===== src/rtl/input_capture_pkg.sv =====
// Shared types and default widths for the processor input-capture block.
package input_capture_pkg;

    localparam int unsigned SW_W_DEF  = 16;
    localparam int unsigned OUT_W_DEF = 32;
    localparam int unsigned CNT_W_DEF = 8;

    typedef enum logic [1:0] {
        ST_IDLE  = 2'd0,
        ST_ARMED = 2'd1,
        ST_VALID = 2'd2,
        ST_DONE  = 2'd3
    } state_t;

endpackage


===== src/rtl/input_capture_sync_edge.sv =====
// Two-flop synchronizer followed by a rising-edge detector; rise_c is one clk wide.
module sync_edge (
    input  logic clk,
    input  logic rst,
    input  logic d,
    output logic rise_c
);

    logic meta_q;
    logic sync_q;
    logic prev_q;

    always_ff @(posedge clk or posedge rst) begin
        if (rst) begin
            meta_q <= 1'b0;
            sync_q <= 1'b0;
            prev_q <= 1'b0;
        end else begin
            meta_q <= d;
            sync_q <= meta_q;
            prev_q <= sync_q;
        end
    end

    assign rise_c = sync_q & ~prev_q;

endmodule


===== src/rtl/input_capture.sv =====
// One-shot handshaken capture of the switch word on a fresh button press,
// serving the processor's stalling input instruction.
module input_capture
    import input_capture_pkg::*;
#(
    parameter int unsigned SW_W  = SW_W_DEF,
    parameter int unsigned OUT_W = OUT_W_DEF,
    parameter int unsigned CNT_W = CNT_W_DEF
) (
    input  logic             clk,
    input  logic             rst,
    input  logic             btn_pulse,
    input  logic [SW_W-1:0]  sw_in,
    input  logic             in_req,
    input  logic             in_ack,
    output logic [OUT_W-1:0] data_out,
    output logic             data_valid,
    output logic             stall,
    output logic             waiting,
    output logic [CNT_W-1:0] dropped_cnt
);

    state_t          state_q;
    state_t          state_next;
    logic            btn_rise_c;
    logic            capture_c;
    logic            drop_c;
    logic [SW_W-1:0] sw_meta;
    logic [SW_W-1:0] sw_s;

    sync_edge u_btn_sync (
        .clk    (clk),
        .rst    (rst),
        .d      (btn_pulse),
        .rise_c (btn_rise_c)
    );

    // Switch word synchronizer
    always_ff @(posedge clk or posedge rst) begin
        if (rst) begin
            sw_meta <= '0;
            sw_s    <= '0;
        end else begin
            sw_meta <= sw_in;
            sw_s    <= sw_meta;
        end
    end

    // Next state; an in_req drop in ARMED wins over a simultaneous press
    always_comb begin
        state_next = state_q;
        capture_c  = 1'b0;
        drop_c     = 1'b0;
        case (state_q)
            ST_IDLE: begin
                drop_c = btn_rise_c;
                if (in_req) state_next = ST_ARMED;
            end
            ST_ARMED: begin
                if (!in_req) begin
                    state_next = ST_IDLE;
                end else if (btn_rise_c) begin
                    state_next = ST_VALID;
                    capture_c  = 1'b1;
                end
            end
            ST_VALID: begin
                drop_c = btn_rise_c;
                if (in_ack) state_next = ST_DONE;
            end
            ST_DONE: begin
                drop_c = btn_rise_c;
                if (!in_req) state_next = ST_IDLE;
            end
            default: state_next = ST_IDLE;
        endcase
    end

    // State and registered outputs, decoded from the next state
    always_ff @(posedge clk or posedge rst) begin
        if (rst) begin
            state_q     <= ST_IDLE;
            data_out    <= '0;
            data_valid  <= 1'b0;
            waiting     <= 1'b0;
            dropped_cnt <= '0;
        end else begin
            state_q    <= state_next;
            data_valid <= (state_next == ST_VALID);
            waiting    <= (state_next == ST_ARMED);
            if (capture_c) data_out <= OUT_W'(sw_s);
            if (drop_c && (dropped_cnt != {CNT_W{1'b1}}))
                dropped_cnt <= dropped_cnt + CNT_W'(1);
        end
    end

    // Combinational so the processor stalls in the same cycle it requests
    assign stall = in_req & ~rst & ((state_q == ST_IDLE) | (state_q == ST_ARMED));

endmodule


===== config.mk =====
export PLATFORM = asap7
export DESIGN_NAME = input_capture
export DESIGN_NICKNAME = d
export VERILOG_FILES = /design/src/rtl/input_capture_pkg.sv /design/src/rtl/input_capture_sync_edge.sv /design/src/rtl/input_capture.sv
export SDC_FILE = /design/constraint.sdc
export NUM_CORES = 1
export LEC_CHECK = 0
export ABC_AREA = 1
export BUFFER_PORTS_ARGS = -buffer_cell BUFx2_ASAP7_75t_R
export CAP_MARGIN = 20
export CORE_MARGIN = 2
export CORE_UTILIZATION = 50
export CORNER = BC
export DETAILED_ROUTE_END_ITERATION = 16
export MAX_ROUTING_LAYER = M5
export PLACE_DENSITY_LB_ADDON = 0.12
export SYNTH_ARGS = -nofsm -noshare
export SYNTH_HDL_FRONTEND = slang
export SYNTH_SLANG_ARGS = --single-unit

===== constraint.sdc =====
# times in ps, capacitances in fF
create_clock -name clk -period 260 [get_ports clk]
set_clock_uncertainty 15 [all_clocks]
set_input_delay 13 -clock clk [delete_from_list [all_inputs] [get_ports clk]]
set_output_delay 13 -clock clk [all_outputs]
set_load 10 [all_outputs]

===== asap7_excerpts/config.mk =====
# From asap7/config.mk (excerpt)
# The design's config.mk overrides what is set with ?=.
export DONT_USE_CELLS          = *x1p*_ASAP7* *xp*_ASAP7*
export DONT_USE_CELLS          += SDF* ICG*
export IO_PLACER_H             ?= M4
export IO_PLACER_V             ?= M5
export PLACE_DENSITY ?= 0.60
export MIN_ROUTING_LAYER       ?= M2
export MIN_CLK_ROUTING_LAYER   ?= M4
export MAX_ROUTING_LAYER       ?= M7

===== asap7_excerpts/tech.lef =====
# From asap7/lef/asap7_tech_1x_201209.lef (excerpt)
LAYER M2
  TYPE ROUTING ;
  DIRECTION HORIZONTAL ;
  WIDTH 0.018 ;
  PITCH 0.045 0.036 ;
END M2
LAYER M3
  TYPE ROUTING ;
  DIRECTION VERTICAL ;
  PITCH 0.036 ;
  WIDTH 0.018 ;
END M3
LAYER M4
  TYPE ROUTING ;
  DIRECTION HORIZONTAL ;
  PITCH 0.048 ;
  WIDTH 0.024 ;
END M4
LAYER M5
  TYPE ROUTING ;
  DIRECTION VERTICAL ;
  PITCH 0.048 ;
  WIDTH 0.024 ;
END M5
LAYER M6
  TYPE ROUTING ;
  DIRECTION HORIZONTAL ;
  PITCH 0.064 ;
  WIDTH 0.032 ;
END M6
LAYER M7
  TYPE ROUTING ;
  DIRECTION VERTICAL ;
  PITCH 0.064 ;
  WIDTH 0.032 ;
  TYPE ROUTING ;
  DIRECTION VERTICAL ;
END M7
# From asap7/lef/asap7sc7p5t_28_R_1x_220121a.lef (excerpt)
SITE asap7sc7p5t
  CLASS CORE ;
  SIZE 0.054 BY 0.270 ;
END asap7sc7p5t

===== asap7_excerpts/setRC.tcl =====
# From asap7/setRC.tcl (excerpt)
# kohm/um and fF/um, for estimates until the routed wires are extracted.
set_layer_rc -layer M2 -resistance 4.62311E-02 -capacitance 1.84542E-01
set_layer_rc -layer M3 -resistance 3.63251E-02 -capacitance 1.53955E-01
set_layer_rc -layer M4 -resistance 2.03083E-02 -capacitance 1.89434E-01
set_layer_rc -layer M5 -resistance 1.93005E-02 -capacitance 1.71593E-01
set_layer_rc -layer M6 -resistance 1.18619E-02 -capacitance 1.76146E-01
set_layer_rc -layer M7 -resistance 1.25311E-02 -capacitance 1.47030E-01
set_wire_rc -signal -resistance 3.23151E-02 -capacitance 1.73323E-01
set_wire_rc -clock -resistance 5.13971E-02 -capacitance 1.44549E-01

===== asap7_excerpts/cells.lib =====
/* Parts of the Liberty data used for synthesis and timing (excerpt, values as in the source).
   Cells: for some kinds of gate, the type with the most instances after synthesis of run 1. It also
   covers part of the worst setup path after synthesis of run 1. Some of that path's arcs have their
   delay table, in full. Units and nominal conditions, the same in each file, are given once. Other
   cells, attributes and tables are omitted. */
/* asap7/lib/NLDM/asap7sc7p5t_AO_RVT_FF_nldm_211120.lib.gz */
library (asap7sc7p5t_AO_RVT_FF_nldm_211120) {
  delay_model : table_lookup;
  capacitive_load_unit (1,ff);
  leakage_power_unit : "1pW";
  time_unit : "1ps";
  voltage_unit : "1V";
  nom_temperature : 0;
  nom_voltage : 0.77;
  operating_conditions (PVT_0P77V_0C) {
    process : 1;
    temperature : 0;
    voltage : 0.77;
  }
  lu_table_template (delay_template_7x7_x1) {
    variable_1 : input_net_transition;
    variable_2 : total_output_net_capacitance;
  }
  cell (AOI21x1_ASAP7_75t_R) {
    area : 0.11664;
    pin (Y) {
      direction : output;
      function : "(!A1 * !B) + (!A2 * !B)";
      timing () {
        related_pin : "A2";
        timing_sense : negative_unate;
        timing_type : combinational;
        cell_rise (delay_template_7x7_x1) {
          index_1 ("5, 10, 20, 40, 80, 160, 320");
          index_2 ("0.36, 0.72, 1.44, 2.88, 5.76, 11.52, 23.04");
          values ( \
            "6.61904, 7.57595, 9.43794, 13.1391, 20.4504, 35.0378, 64.2007", \
            "7.76555, 8.77546, 10.6628, 14.3608, 21.6687, 36.3202, 65.4578", \
            "9.39493, 10.5845, 12.7651, 16.7629, 24.143, 38.7732, 67.8957", \
            "11.7534, 13.1869, 15.8286, 20.4805, 28.7235, 43.594, 72.5818", \
            "15.2158, 17.0023, 20.3459, 26.1667, 36.0269, 52.7429, 82.5106", \
            "20.6427, 22.9044, 27.1395, 34.3163, 46.5634, 66.3428, 100.886", \
            "29.273, 32.1719, 37.6842, 47.0505, 62.379, 87.3435, 128.041" \
          );
        }
      }
    }
    pin (A1) {
      direction : input;
      capacitance : 1.23979;
      rise_capacitance : 1.22328;
      fall_capacitance : 1.23979;
    }
    pin (A2) {
      direction : input;
      capacitance : 1.08977;
      rise_capacitance : 1.08884;
      fall_capacitance : 1.08977;
    }
    pin (B) {
      direction : input;
      capacitance : 1.24162;
      rise_capacitance : 1.24162;
      fall_capacitance : 1.23913;
    }
  }
}
/* asap7/lib/NLDM/asap7sc7p5t_INVBUF_RVT_FF_nldm_220122.lib.gz */
library (asap7sc7p5t_INVBUF_RVT_FF_nldm_211120) {
  cell (BUFx2_ASAP7_75t_R) {
    area : 0.0729;
    leakage_power () {
      value : 86.9786;
    }
    pin (Y) {
      direction : output;
      function : "A";
    }
    pin (A) {
      direction : input;
      capacitance : 0.577042;
      rise_capacitance : 0.577042;
      fall_capacitance : 0.576706;
    }
  }
  cell (INVx1_ASAP7_75t_R) {
    area : 0.04374;
    leakage_power () {
      value : 32.6162;
    }
    pin (Y) {
      direction : output;
      function : "!A";
    }
    pin (A) {
      direction : input;
      capacitance : 0.683716;
      rise_capacitance : 0.683678;
      fall_capacitance : 0.683716;
    }
  }
}
/* asap7/lib/NLDM/asap7sc7p5t_OA_RVT_FF_nldm_211120.lib.gz */
library (asap7sc7p5t_OA_RVT_FF_nldm_211120) {
  cell (OAI21x1_ASAP7_75t_R) {
    area : 0.11664;
    leakage_power () {
      value : 91.5746;
    }
    pin (Y) {
      direction : output;
      function : "(!A1 * !A2) + (!B)";
    }
    pin (A1) {
      direction : input;
      capacitance : 1.23921;
      rise_capacitance : 1.23921;
      fall_capacitance : 1.22492;
    }
    pin (A2) {
      direction : input;
      capacitance : 1.07892;
      rise_capacitance : 1.07761;
      fall_capacitance : 1.07892;
    }
    pin (B) {
      direction : input;
      capacitance : 1.37889;
      rise_capacitance : 1.37827;
      fall_capacitance : 1.37889;
    }
  }
}
/* asap7/lib/NLDM/asap7sc7p5t_SIMPLE_RVT_FF_nldm_211120.lib.gz */
library (asap7sc7p5t_SIMPLE_RVT_FF_nldm_250407) {
  lu_table_template (delay_template_7x7) {
    variable_1 : input_net_transition;
    variable_2 : total_output_net_capacitance;
  }
  cell (NAND2x1_ASAP7_75t_R) {
    area : 0.08748;
    cell_leakage_power : 73.0228;
    leakage_power () {
      value : 73.0228;
    }
    pin (Y) {
      direction : output;
      function : "(!A) + (!B)";
    }
    pin (A) {
      direction : input;
      capacitance : 1.07898;
      rise_capacitance : 1.07898;
      fall_capacitance : 1.04531;
    }
    pin (B) {
      direction : input;
      capacitance : 1.08055;
      rise_capacitance : 1.07894;
      fall_capacitance : 1.08055;
    }
  }
  cell (NOR2x1_ASAP7_75t_R) {
    area : 0.08748;
    pin (Y) {
      direction : output;
      function : "(!A * !B)";
      timing () {
        related_pin : "B";
        timing_sense : negative_unate;
        timing_type : combinational;
        cell_fall (delay_template_7x7) {
          index_1 ("5, 10, 20, 40, 80, 160, 320");
          index_2 ("0.72, 1.44, 2.88, 5.76, 11.52, 23.04, 46.08");
          values ( \
            "5.76459, 7.58798, 11.061, 17.8188, 31.1867, 57.8425, 111.108", \
            "7.09374, 9.07232, 12.5792, 19.3799, 32.7821, 59.4597, 112.744", \
            "8.81029, 11.4265, 15.6103, 22.5113, 35.9617, 62.696, 115.993", \
            "11.1162, 14.5169, 20.0074, 28.5541, 42.3803, 69.1332, 122.453", \
            "14.1667, 18.6409, 25.8586, 37.1815, 54.4579, 82.1005, 135.469", \
            "18.2503, 24.149, 33.5791, 48.4299, 71.3225, 106.142, 161.47", \
            "23.5388, 31.4111, 43.8414, 63.4648, 93.5587, 139.744, 209.659" \
          );
        }
      }
    }
    pin (A) {
      direction : input;
      capacitance : 1.08944;
      rise_capacitance : 1.05275;
      fall_capacitance : 1.08944;
    }
    pin (B) {
      direction : input;
      capacitance : 1.10419;
      rise_capacitance : 1.10419;
      fall_capacitance : 1.10223;
    }
  }
}
/* asap7/lib/NLDM/asap7sc7p5t_SEQ_RVT_FF_nldm_220123.lib */
library (asap7sc7p5t_SEQ_RVT_FF_nldm_220123) {
  cell (DFFASRHQNx1_ASAP7_75t_R) {
    area : 0.37908;
    leakage_power () {
      value : 190.671;
    }
    pin (QN) {
      direction : output;
      function : "IQN";
    }
    pin (CLK) {
      direction : input;
      capacitance : 0.503152;
      rise_capacitance : 0.503152;
      fall_capacitance : 0.502958;
    }
    pin (D) {
      direction : input;
      capacitance : 0.623429;
      rise_capacitance : 0.623429;
      fall_capacitance : 0.620511;
    }
    pin (RESETN) {
      direction : input;
      capacitance : 0.802909;
      rise_capacitance : 0.802909;
      fall_capacitance : 0.800303;
    }
    pin (SETN) {
      direction : input;
      capacitance : 1.16446;
      rise_capacitance : 1.16211;
      fall_capacitance : 1.16446;
    }
    ff (IQN,IQNN) {
      clear : "!SETN";
      clocked_on : "CLK";
      next_state : "!D";
      preset : "!RESETN";
    }
  }
}

Yosys cells after proc, flatten, opt, wreduce, memory -nomap -nowiden
Index checks and enable logic that the tools add are counted.
{"block": "totals", "input_bits": 21, "out_inout_bits": 43, "wordCells": 36, "ff_bits": 63}
{"block": "classes", "reduce_logical": 3, "bitwise": 6, "eq_ne": 6, "n_addsub": 1, "muxes": 10}
{"cell": "$mux 2", "count": 5}
{"cell": "$add 8x1->8 const B", "count": 1}
{"cell": "$ne 8x8->1 const B", "count": 1}
{"cell": "$pmux 2 s4", "count": 1}
{"cell": "$eq 2x2->1 const B", "count": 3}
{"cell": "$eq 2x1->1 const B", "count": 2}
{"cell": "$mux 1", "count": 4}
{"cell": "$and 1x1->1", "count": 3}
{"cell": "$reduce_or 3->1", "count": 1}
{"cell": "$logic_not 2->1", "count": 1}
{"cell": "$not 1->1", "count": 2}
{"cell": "$logic_and 1x1->1", "count": 1}
{"cell": "$or 1x1->1", "count": 1}

Depth between registers and ports, before layout
Gate-level depths: netlist of run 1.
{"block": "logic_depth", "depth_word": 6, "depth_mapped": 7, "mapped_depth_nobuf": 6}

By module
From an unflattened synthesis of run 1, not the netlist that was laid out.
{"block": "unflattened", "hier_cells": 225, "area_unflattened_um2": 37.266}
{"module": "input_capture", "area_each_um2": 35.736, "seq_area_each_um2": 22.745, "cells_per_inst": 216, "instances": 1}
{"module": "sync_edge", "area_each_um2": 1.531, "seq_area_each_um2": 1.137, "cells_per_inst": 9, "instances": 1}

Worst setup path after synthesis of run 1
No wires, ideal clock.
{"block": "synth_timing", "path_type": "reg2reg", "startpoint": "register dropped_cnt[0]", "endpoint": "register dropped_cnt[2]", "n_path_buf": 0, "setup_ps": 15.1, "arrival_time_ps": 146.2, "t_required_ps": 229.9, "period_less_slack_ps": 176.3, "slack_ps": 83.7, "stages_incl_launch_ff": 7, "cell_sequence": "DFFASRHQNx1 > NOR2x2 > NAND2x1 > NOR2x1 > AOI21x1 > NAND2x1 > NAND2x1"}
{"block": "synth_between", "elab_chain_len": 2, "elab_cells_between_ends": 3, "cone_classes": "add/sub (1); eq/ne (1); reduce/logical (1)"}
{"item": "start, declared", "line": "input_capture.sv:20", "text": "output logic [CNT_W-1:0] dropped_cnt"}
{"item": "start signal, assigned", "line": "input_capture.sv:93", "text": "dropped_cnt <= dropped_cnt + CNT_W'(1);"}
{"item": "parallel branches: the longest is 2 deep, another holds $add 8x1->8"}
Several ways; the timed one is not identified.
A chain may end at the register's enable or synchronous reset.

Worst setup path in the final report of run 1
{"block": "layout_timing", "startpoint": "register state_q[0]", "endpoint": "register data_out[12]"}
{"block": "layout_between", "elab_chain_len": 2}
{"item": "start, declared", "line": "input_capture.sv:23", "text": "state_t state_q;"}
{"item": "start signal, assigned", "line": "input_capture.sv:88", "text": "state_q <= state_next;"}
{"item": "$eq 2x1->1", "line": "input_capture.sv:54", "text": "case (state_q)"}
{"item": "$mux 1", "line": "input_capture.sv:54"}
{"item": "end signal, assigned", "line": "input_capture.sv:91", "text": "if (capture_c) data_out <= OUT_W'(sw_s);"}
{"item": "end, declared", "line": "input_capture.sv:16", "text": "output logic [OUT_W-1:0] data_out,"}
No other way between the ends.

The excerpt's cells in the synthesized netlist of run 1
{"lib_cell": "DFFASRHQNx1", "count": 63, "total_area_um2": 23.882}
{"lib_cell": "INVx1", "count": 49, "total_area_um2": 2.143}
{"lib_cell": "NAND2x1", "count": 28, "total_area_um2": 2.449}
{"lib_cell": "OAI21x1", "count": 20, "total_area_um2": 2.333}
{"lib_cell": "BUFx2", "count": 16, "total_area_um2": 1.166}
{"lib_cell": "NOR2x1", "count": 10, "total_area_um2": 0.875}
{"lib_cell": "AOI21x1", "count": 5, "total_area_um2": 0.583}
{"lib_cell": "other types (17)", "count": 28, "total_area_um2": 3.791}
{"lib_cell": "all cells", "count": 219, "total_area_um2": 37.223}

Cell delays on the worst setup path before layout of run 1
No wires, ideal clock.
{"block": "synth_launch", "path_type": "reg2reg", "launch_clk_at_ps": 0.0}
{"lib_cell": "DFFASRHQNx1", "pins": "CLK->QN", "edge_in_out": "rise->rise", "input_slew_ps": 0.0, "fanout": 4, "load_fF": 4.45, "arc_delay_ps": 50.1, "out_arrival_ps": 50.1}
{"lib_cell": "NOR2x2", "pins": "A->Y", "edge_in_out": "rise->fall", "input_slew_ps": 36.4, "fanout": 6, "load_fF": 6.25, "arc_delay_ps": 21.6, "out_arrival_ps": 71.7}
{"lib_cell": "NAND2x1", "pins": "A->Y", "edge_in_out": "fall->rise", "input_slew_ps": 25.8, "fanout": 2, "load_fF": 2.02, "arc_delay_ps": 17.9, "out_arrival_ps": 89.6}
{"lib_cell": "NOR2x1", "pins": "B->Y", "edge_in_out": "rise->fall", "input_slew_ps": 21.0, "fanout": 3, "load_fF": 3.60, "arc_delay_ps": 17.6, "out_arrival_ps": 107.1}
{"lib_cell": "AOI21x1", "pins": "A2->Y", "edge_in_out": "fall->rise", "input_slew_ps": 22.5, "fanout": 4, "load_fF": 4.33, "arc_delay_ps": 21.0, "out_arrival_ps": 128.1}
{"lib_cell": "NAND2x1", "pins": "B->Y", "edge_in_out": "rise->fall", "input_slew_ps": 32.2, "fanout": 1, "load_fF": 1.08, "arc_delay_ps": 9.9, "out_arrival_ps": 138.0}
{"lib_cell": "NAND2x1", "pins": "B->Y", "edge_in_out": "fall->rise", "input_slew_ps": 13.1, "fanout": 1, "load_fF": 0.62, "arc_delay_ps": 8.2, "out_arrival_ps": 146.2}
{"block": "synth_path_end", "arrival_time_ps": 146.2, "t_required_ps": 229.9, "slack_ps": 83.7}

==> results.json, run 1 <==
{
  "status": "finished, violations left",
  "violations": "negative hold slack",
  "grtUsageTotal_pct": 7.03,
  "pwr-share-seq_pct": 34.4,
  "p_sw_share_pct": 47.5,
  "portBuffers": 47,
  "rsz0062_at_grt": "no",
  "critical_path_class": "reg2reg",
  "ys_ff_latch": 63,
  "num_rows": 31,
  "worst_path_max_delay_cell": "DFFASRHQNx1",
  "fin_setup_tns_ps": 0,
  "required_ps": 284,
  "holdCritPathClass": "in2async",
  "cts_resized": 0,
  "power_density_nw_per_um2": 25800,
  "grt_max_degree": 64,
  "cap_viol_max_count": 0,
  "dr_wl_m3_um": 332,
  "drtAntennaViolNets": 0,
  "dp_cells": 388,
  "yosysWarnings": 1,
  "ir_worst_vdd_mv": 6.25,
  "wire_per_inst_um": 1.34,
  "r2r_end": "data_out[12]",
  "netlist_area_um2": 37.2,
  "fin_crit_ps": 207,
  "max_stage_delay_ps": 59,
  "yosysSeqAreaShare_pct": 64.2,
  "cp_common_cell": "NAND2x1",
  "first_global_vias": 2478,
  "clock-sinks": 63,
  "worst_slew_pin_slew_ps": 161,
  "drt_iter0_markers": 94,
  "drive_gt1_share_pct": 40.6,
  "cp-start-kind": "flip-flop",
  "start_util_pct": 52.1,
  "avgSynthCellArea_um2": 0.170,
  "die_w_um": 12.6,
  "post-cts-setup-buffers": 0,
  "cp_data_arrival_time_ps": 231,
  "fp.dieH_um": 12.6,
  "critPathMaxFanout": 14,
  "route.detailed.drc": 0,
  "cts_tree": "done",
  "place_area_um2": 44.2,
  "overflow": 0,
  "layout_commonest_cell": "BUFx2",
  "wl_m2_um": 219,
  "fillerInstances": 342,
  "syn_to_final_growth_pct": 40.7,
  "fin_nets": 450,
  "h-tree-depth": 3,
  "clock_power_share_pct": 17.2,
  "finalSetupViolCount": 0,
  "hpwl_um": 434,
  "ff2ff_setup_slack_ps": 53,
  "fin_crit_sh_pct": 79.7,
  "p_int_mw": 0.709,
  "yosys.area.top_type_share_pct": 64.2,
  "wl_m4_um": 74,
  "routed-via-count": 2436,
  "routed_wl_um": 667,
  "clockBufferDepth": 2,
  "rr_worst_depth": 6,
  "design_area_um2": 52.4,
  "clock_latency_ps": 44,
  "fmax_ghz": 4.82,
  "core-area_um2": 71.4,
  "drt-pass1-iter-count": 4,
  "cts_hold_buf": 92,
  "yosys.area.top_type": "DFFASRHQNx1",
  "path_clk_slew_ps": 25,
  "r2r_start": "state_q[0]",
  "yosysUniqueCellTypes": 24,
  "switchingPower_mw": 0.641,
  "stdcell_count": 496,
  "final_cell_mix": "BUFx2, DFFASRHQNx1, TIEHIx1",
  "yosys-top-cells-area": "DFFASRHQNx1, NAND2x1, OAI21x1, INVx1, BUFx2",
  "maxSlewViolCount": 0,
  "power.leakage_nw": 21.8,
  "antenna-diode-count": 0,
  "num_io_pins": 64,
  "die_area_um2": 159,
  "finalHoldViolCount": 7,
  "viasPerCell": 4.91,
  "gp_congestion": 0.569,
  "grt_pass1_wl_um": 1140,
  "slew_headroom_pct": 49.7,
  "whs_ps": -4.21,
  "numCtsBuffers": 9,
  "cp_cell_sequence": "INVx2 -> NAND2x1 -> OR3x1 -> BUFx6f -> NAND2x1 -> OAI21x1",
  "end_kind": "flip-flop",
  "pwr-share-comb_pct": 48.5,
  "synthCells": 219,
  "cts_root_buf": "BUFx2",
  "power_mw": 1.35
}
==> kinds of logic (layout without fill, tap and decap cells) <==
| logic type | after synthesis | in the layout | share of synthesized area (%) |
|---|---|---|---|
| buffers and inverters | 72 | 210 | 11.6 |
| AO/OA/AOI/OAI | 28 | 28 | 8.97 |
| XOR/XNOR | 4 | 4 | 1.72 |
| other | 2 | 79 | 0.235 |
| AND/OR/NAND/NOR | 50 | 50 | 13.3 |
| flip-flops | 63 | 63 | 64.2 |
==> worst max-delay path, delay by kind of cell (launching register included) <==
kind	cells	cell delay, ps
and+or+nand+nor	3	73
AOI/OAI and AO/OA	1	9
DFF	1	59
buffers and inverters	2	45
==> metal layers <==
metal | GRT usage (%) | up-vias | part of all wire, %
M2 | 10.1 | 1267 | 33
M4 | 2.72 | 52 | 11
M5 | 2.44 | 0 | 6.0
M1 | - | 960 | -
M7 | - | - | 0
M6 | - | 0 | 0
M3 | 11.1 | 157 | 50
==> how the worst max path moves through the flow <==
stage / from / end / slack (ps) / cells after the start
after floorplan: dropped_cnt[0] / dropped_cnt[2] / 84 / 6
after global placement: state_q[0] / data_out[12] / 58 / 6
after detailed placement: state_q[0] / data_out[12] / 57 / 6
after CTS: state_q[0] / data_out[12] / 53 / 6
after global routing: state_q[0] / data_out[12] / 45 / 6
final: state_q[0] / data_out[12] / 53 / 6
==> power by group through the flow <==
stage | Sequential, mW | Combinational (mW) | Clock, mW
floorplan | 0.471 | 0.527 | 0
global placement | 0.473 | 0.621 | 0
detailed placement | 0.475 | 0.624 | 0
CTS | 0.464 | 0.660 | 0.233
global route | 0.469 | 0.682 | 0.243
finish | 0.464 | 0.654 | 0.232
==> area by class of cell <==
cell class | instances | area [µm²] | area share [%]
flip-flops and latches | 63 | 23.9 | 45.6
well taps | 62 | 1.81 | 3.45
inverters | 52 | 2.36 | 4.51
repair buffers | 142 | 10.5 | 20.1
tie cells | 79 | 3.46 | 6.60
clock inverters | 4 | 0.335 | 0.640
multi-input cells | 82 | 8.92 | 17.0
clock buffers | 12 | 1.08 | 2.06
==> per-stage QoR <==
stage	util, %	setup WS [ps]	hold slack, ps
after global placement	61.9	57.9	-0.932
after CTS	73.3	53.1	1.16
final	73.3	52.7	-4.21
after global routing	73.3	45.0	1.68
after detailed placement	61.9	57.1	-0.851
after floorplan	-	83.7	-12.0
==> state kept, by name, indices dropped and copies added (netlist names) <==
| signal | flops |
|---|---|
| waiting | 1 |
| u_btn_sync.sync_q | 1 |
| u_btn_sync.prev_q | 1 |
| state_q | 2 |
| dropped_cnt | 8 |
| data_valid | 1 |
| data_out | 16 |
| sw_meta | 16 |
| sw_s | 16 |
| u_btn_sync.meta_q | 1 |
==> cell usage after synthesis <==
cell type / n
INVx1: 49
OAI21x1: 20
AND2x2: 1
NOR2x2: 1
NAND2x1: 28
XOR2x2: 4
TIELOx1: 1
NOR2x1: 10
NAND2x2: 5
INVx2: 2
OR3x1: 1
AO21x1: 1
INVx4: 1
AO31x2: 1
BUFx12f: 2
BUFx2: 16
TIEHIx1: 1
OR2x2: 1
NOR3x1: 1
BUFx6f: 2
DFFASRHQNx1: 63
OA21x2: 1
AOI21x1: 5
NAND3x1: 2
Note: power is estimated with default switching activity, not from simulation.
==> run 2: changes to the inputs <==
- CORE_UTILIZATION: 50 -> 49
- clock period: 260 -> 170 ps (I/O delays scaled with it)
==> run 2 against run 1 <==
Against the previous run: the flow finishes with violations (negative setup slack); non-clock buffer count rose by 23; sequential power rose by 50%; global-route usage increased by 0.42 points; critical path depth stayed put; worst setup slack worse by 53 ps; worst hold slack gained 8.7 ps; sequential share of layout area decreased by 2.1 points; first-iteration DRC count decreased by 40%; cell area is 4.9% higher; register-to-register slack worse by 53 ps; routed wire length increased by 9.4%; highest routed layer unchanged.
==> results.json, run 2 (synthesis gave the netlist of run 1 again) <==
{
  "top_regs": "data_out: 16 flops, sw_meta: 16 flops, sw_s: 16 flops",
  "worst_path_max_delay_cell": "DFFASRHQNx1",
  "place_area_um2": 45.4,
  "overflow": 0,
  "stdcell_count": 519,
  "grt_pass1_wl_um": 1190,
  "slew_headroom_pct": 85.1,
  "numCtsBuffers": 9,
  "fillerInstances": 346,
  "cp-start-kind": "flip-flop",
  "layout_commonest_cell": "BUFx2",
  "max_stage_delay_ps": 53,
  "cp_cell_sequence": "INVx4 -> NAND2x2 -> OR3x2 -> BUFx10 -> NAND2x1 -> OAI21x1",
  "maxSlewViolCount": 0,
  "clock-sinks": 63,
  "critical_path_class": "reg2reg",
  "end_kind": "flip-flop",
  "path_clk_slew_ps": 22,
  "violations": "negative setup slack",
  "drt-pass1-iter-count": 4,
  "routed_wl_um": 730,
  "cts_tree": "done",
  "num_rows": 31,
  "finalSetupViolCount": 3,
  "drtAntennaViolNets": 0,
  "core-area_um2": 72.3,
  "fin_crit_sh_pct": 100,
  "fin_crit_ps": 171,
  "holdCritPathClass": "in2reg",
  "crit_buf_inv": 2,
  "h-tree-depth": 3,
  "gp_congestion": 0.561,
  "ir_worst_vdd_mv": 8.88,
  "start_util_pct": 51.5,
  "finalHoldViolCount": 0,
  "worst_slew_pin_slew_ps": 47.8,
  "viasPerCell": 4.89,
  "die_area_um2": 162,
  "cts_root_buf": "BUFx2",
  "grt_max_degree": 34,
  "crit_family": "flip-flops",
  "fmax_ghz": 5.86,
  "portBuffers": 47,
  "hpwl_um": 458,
  "route.detailed.drc": 0,
  "clockBufferDepth": 2,
  "first_global_vias": 2538,
  "cap_viol_max_count": 0,
  "multi_input_area_um2": 9.11,
  "final_cell_mix": "BUFx2, DFFASRHQNx1, TIEHIx1",
  "fin_util_pct": 75.9,
  "die_w_um": 12.7,
  "design_area_um2": 54.9,
  "routed-via-count": 2538,
  "required_ps": 195,
  "fp.dieH_um": 12.7,
  "status": "finished, violations left",
  "seq_area_um2": 23.9,
  "drive_gt1_share_pct": 45.1,
  "rsz0062_at_grt": "yes",
  "syn_to_final_growth_pct": 47.6,
  "clock_latency_ps": 44,
  "power_density_nw_per_um2": 38700,
  "critPathMaxFanout": 10,
  "layout_setup_ws_ps": -0.562,
  "dp_cells": 399,
  "fin_setup_tns_ps": -1.17,
  "wire_per_inst_um": 1.41,
  "grtUsageTotal_pct": 7.45,
  "power.leakage_nw": 24.8,
  "fin_nets": 473,
  "cp_data_arrival_time_ps": 196,
  "drt_iter0_markers": 56,
  "antenna-diode-count": 0,
  "dp_slack_ps": -0.883,
  "num_io_pins": 64
}
run 2: cell type report:
class	count	area share (%)
clock inverter	3	0.425
timing repair buffer	165	23.8
clock buffer	13	1.73
tie	79	6.29
sequential	63	43.5
tap	62	3.29
inverter	52	4.38
multi-input combinational	82	16.6
run 2: per-stage QoR:
step / power, mW / hold WS (ps)
after floorplan: 1.53 / -16.5
after global placement: 1.72 / -5.43
after detailed placement: 1.72 / -5.34
after CTS: 2.09 / 1.53
after global routing: 2.20 / 1.61
final: 2.12 / 4.53
run 2: path summary, 6_finish.rpt:
check | startpoint | to | slack [ps] | cells after the start
setup / recovery | u_btn_sync.sync_q | data_out[12] | -0.6 | 6
setup reg to reg | u_btn_sync.sync_q | data_out[12] | -0.6 | 6
min in group asynchronous | rst | sw_s[13] | 7 | 6
hold / removal | in_req | state_q[1] | 5 | 6
hold reg to reg | sw_meta[2] | sw_s[2] | 14 | 1
max in group asynchronous | rst | data_out[1] | 110 | 6
run 2: per-layer routing:
layer / vias up / routed length [µm] / track usage, %
M1: 1006 / - / -
M2: 1345 / 241 / 10.3
M3: 143 / 371 / 11.7
M4: 44 / 77 / 3.28
M5: 0 / 40 / 2.71
M6: 0 / 0 / -
M7: - / 0 / -
run 2: worst min-delay path, cell delays in order:
cell	delay (ps)
BUFx2	11
BUFx2	12
BUFx2	15
OAI21x1	9
BUFx2	15
NAND2x2	7
run 2: power breakdown:
group          switching [mW]  internal, mW  leakage [nW]
Sequential             0.0565         0.641          7.28
Combinational           0.743         0.378          16.8
Clock                   0.196         0.110         0.728
run 2: timing repair:
| item | CTS | global route |
|---|---|---|
| endpoints found under the hold margin | 84 | 0 |
| setup buffers | 3 | 4 |
| endpoints found under the setup margin | 19 | 25 |
| pin swaps | 1 | 8 |
| cloned | 0 | 2 |
| hold buffers | 95 | 0 |
| gates resized for setup | 5 | 18 |
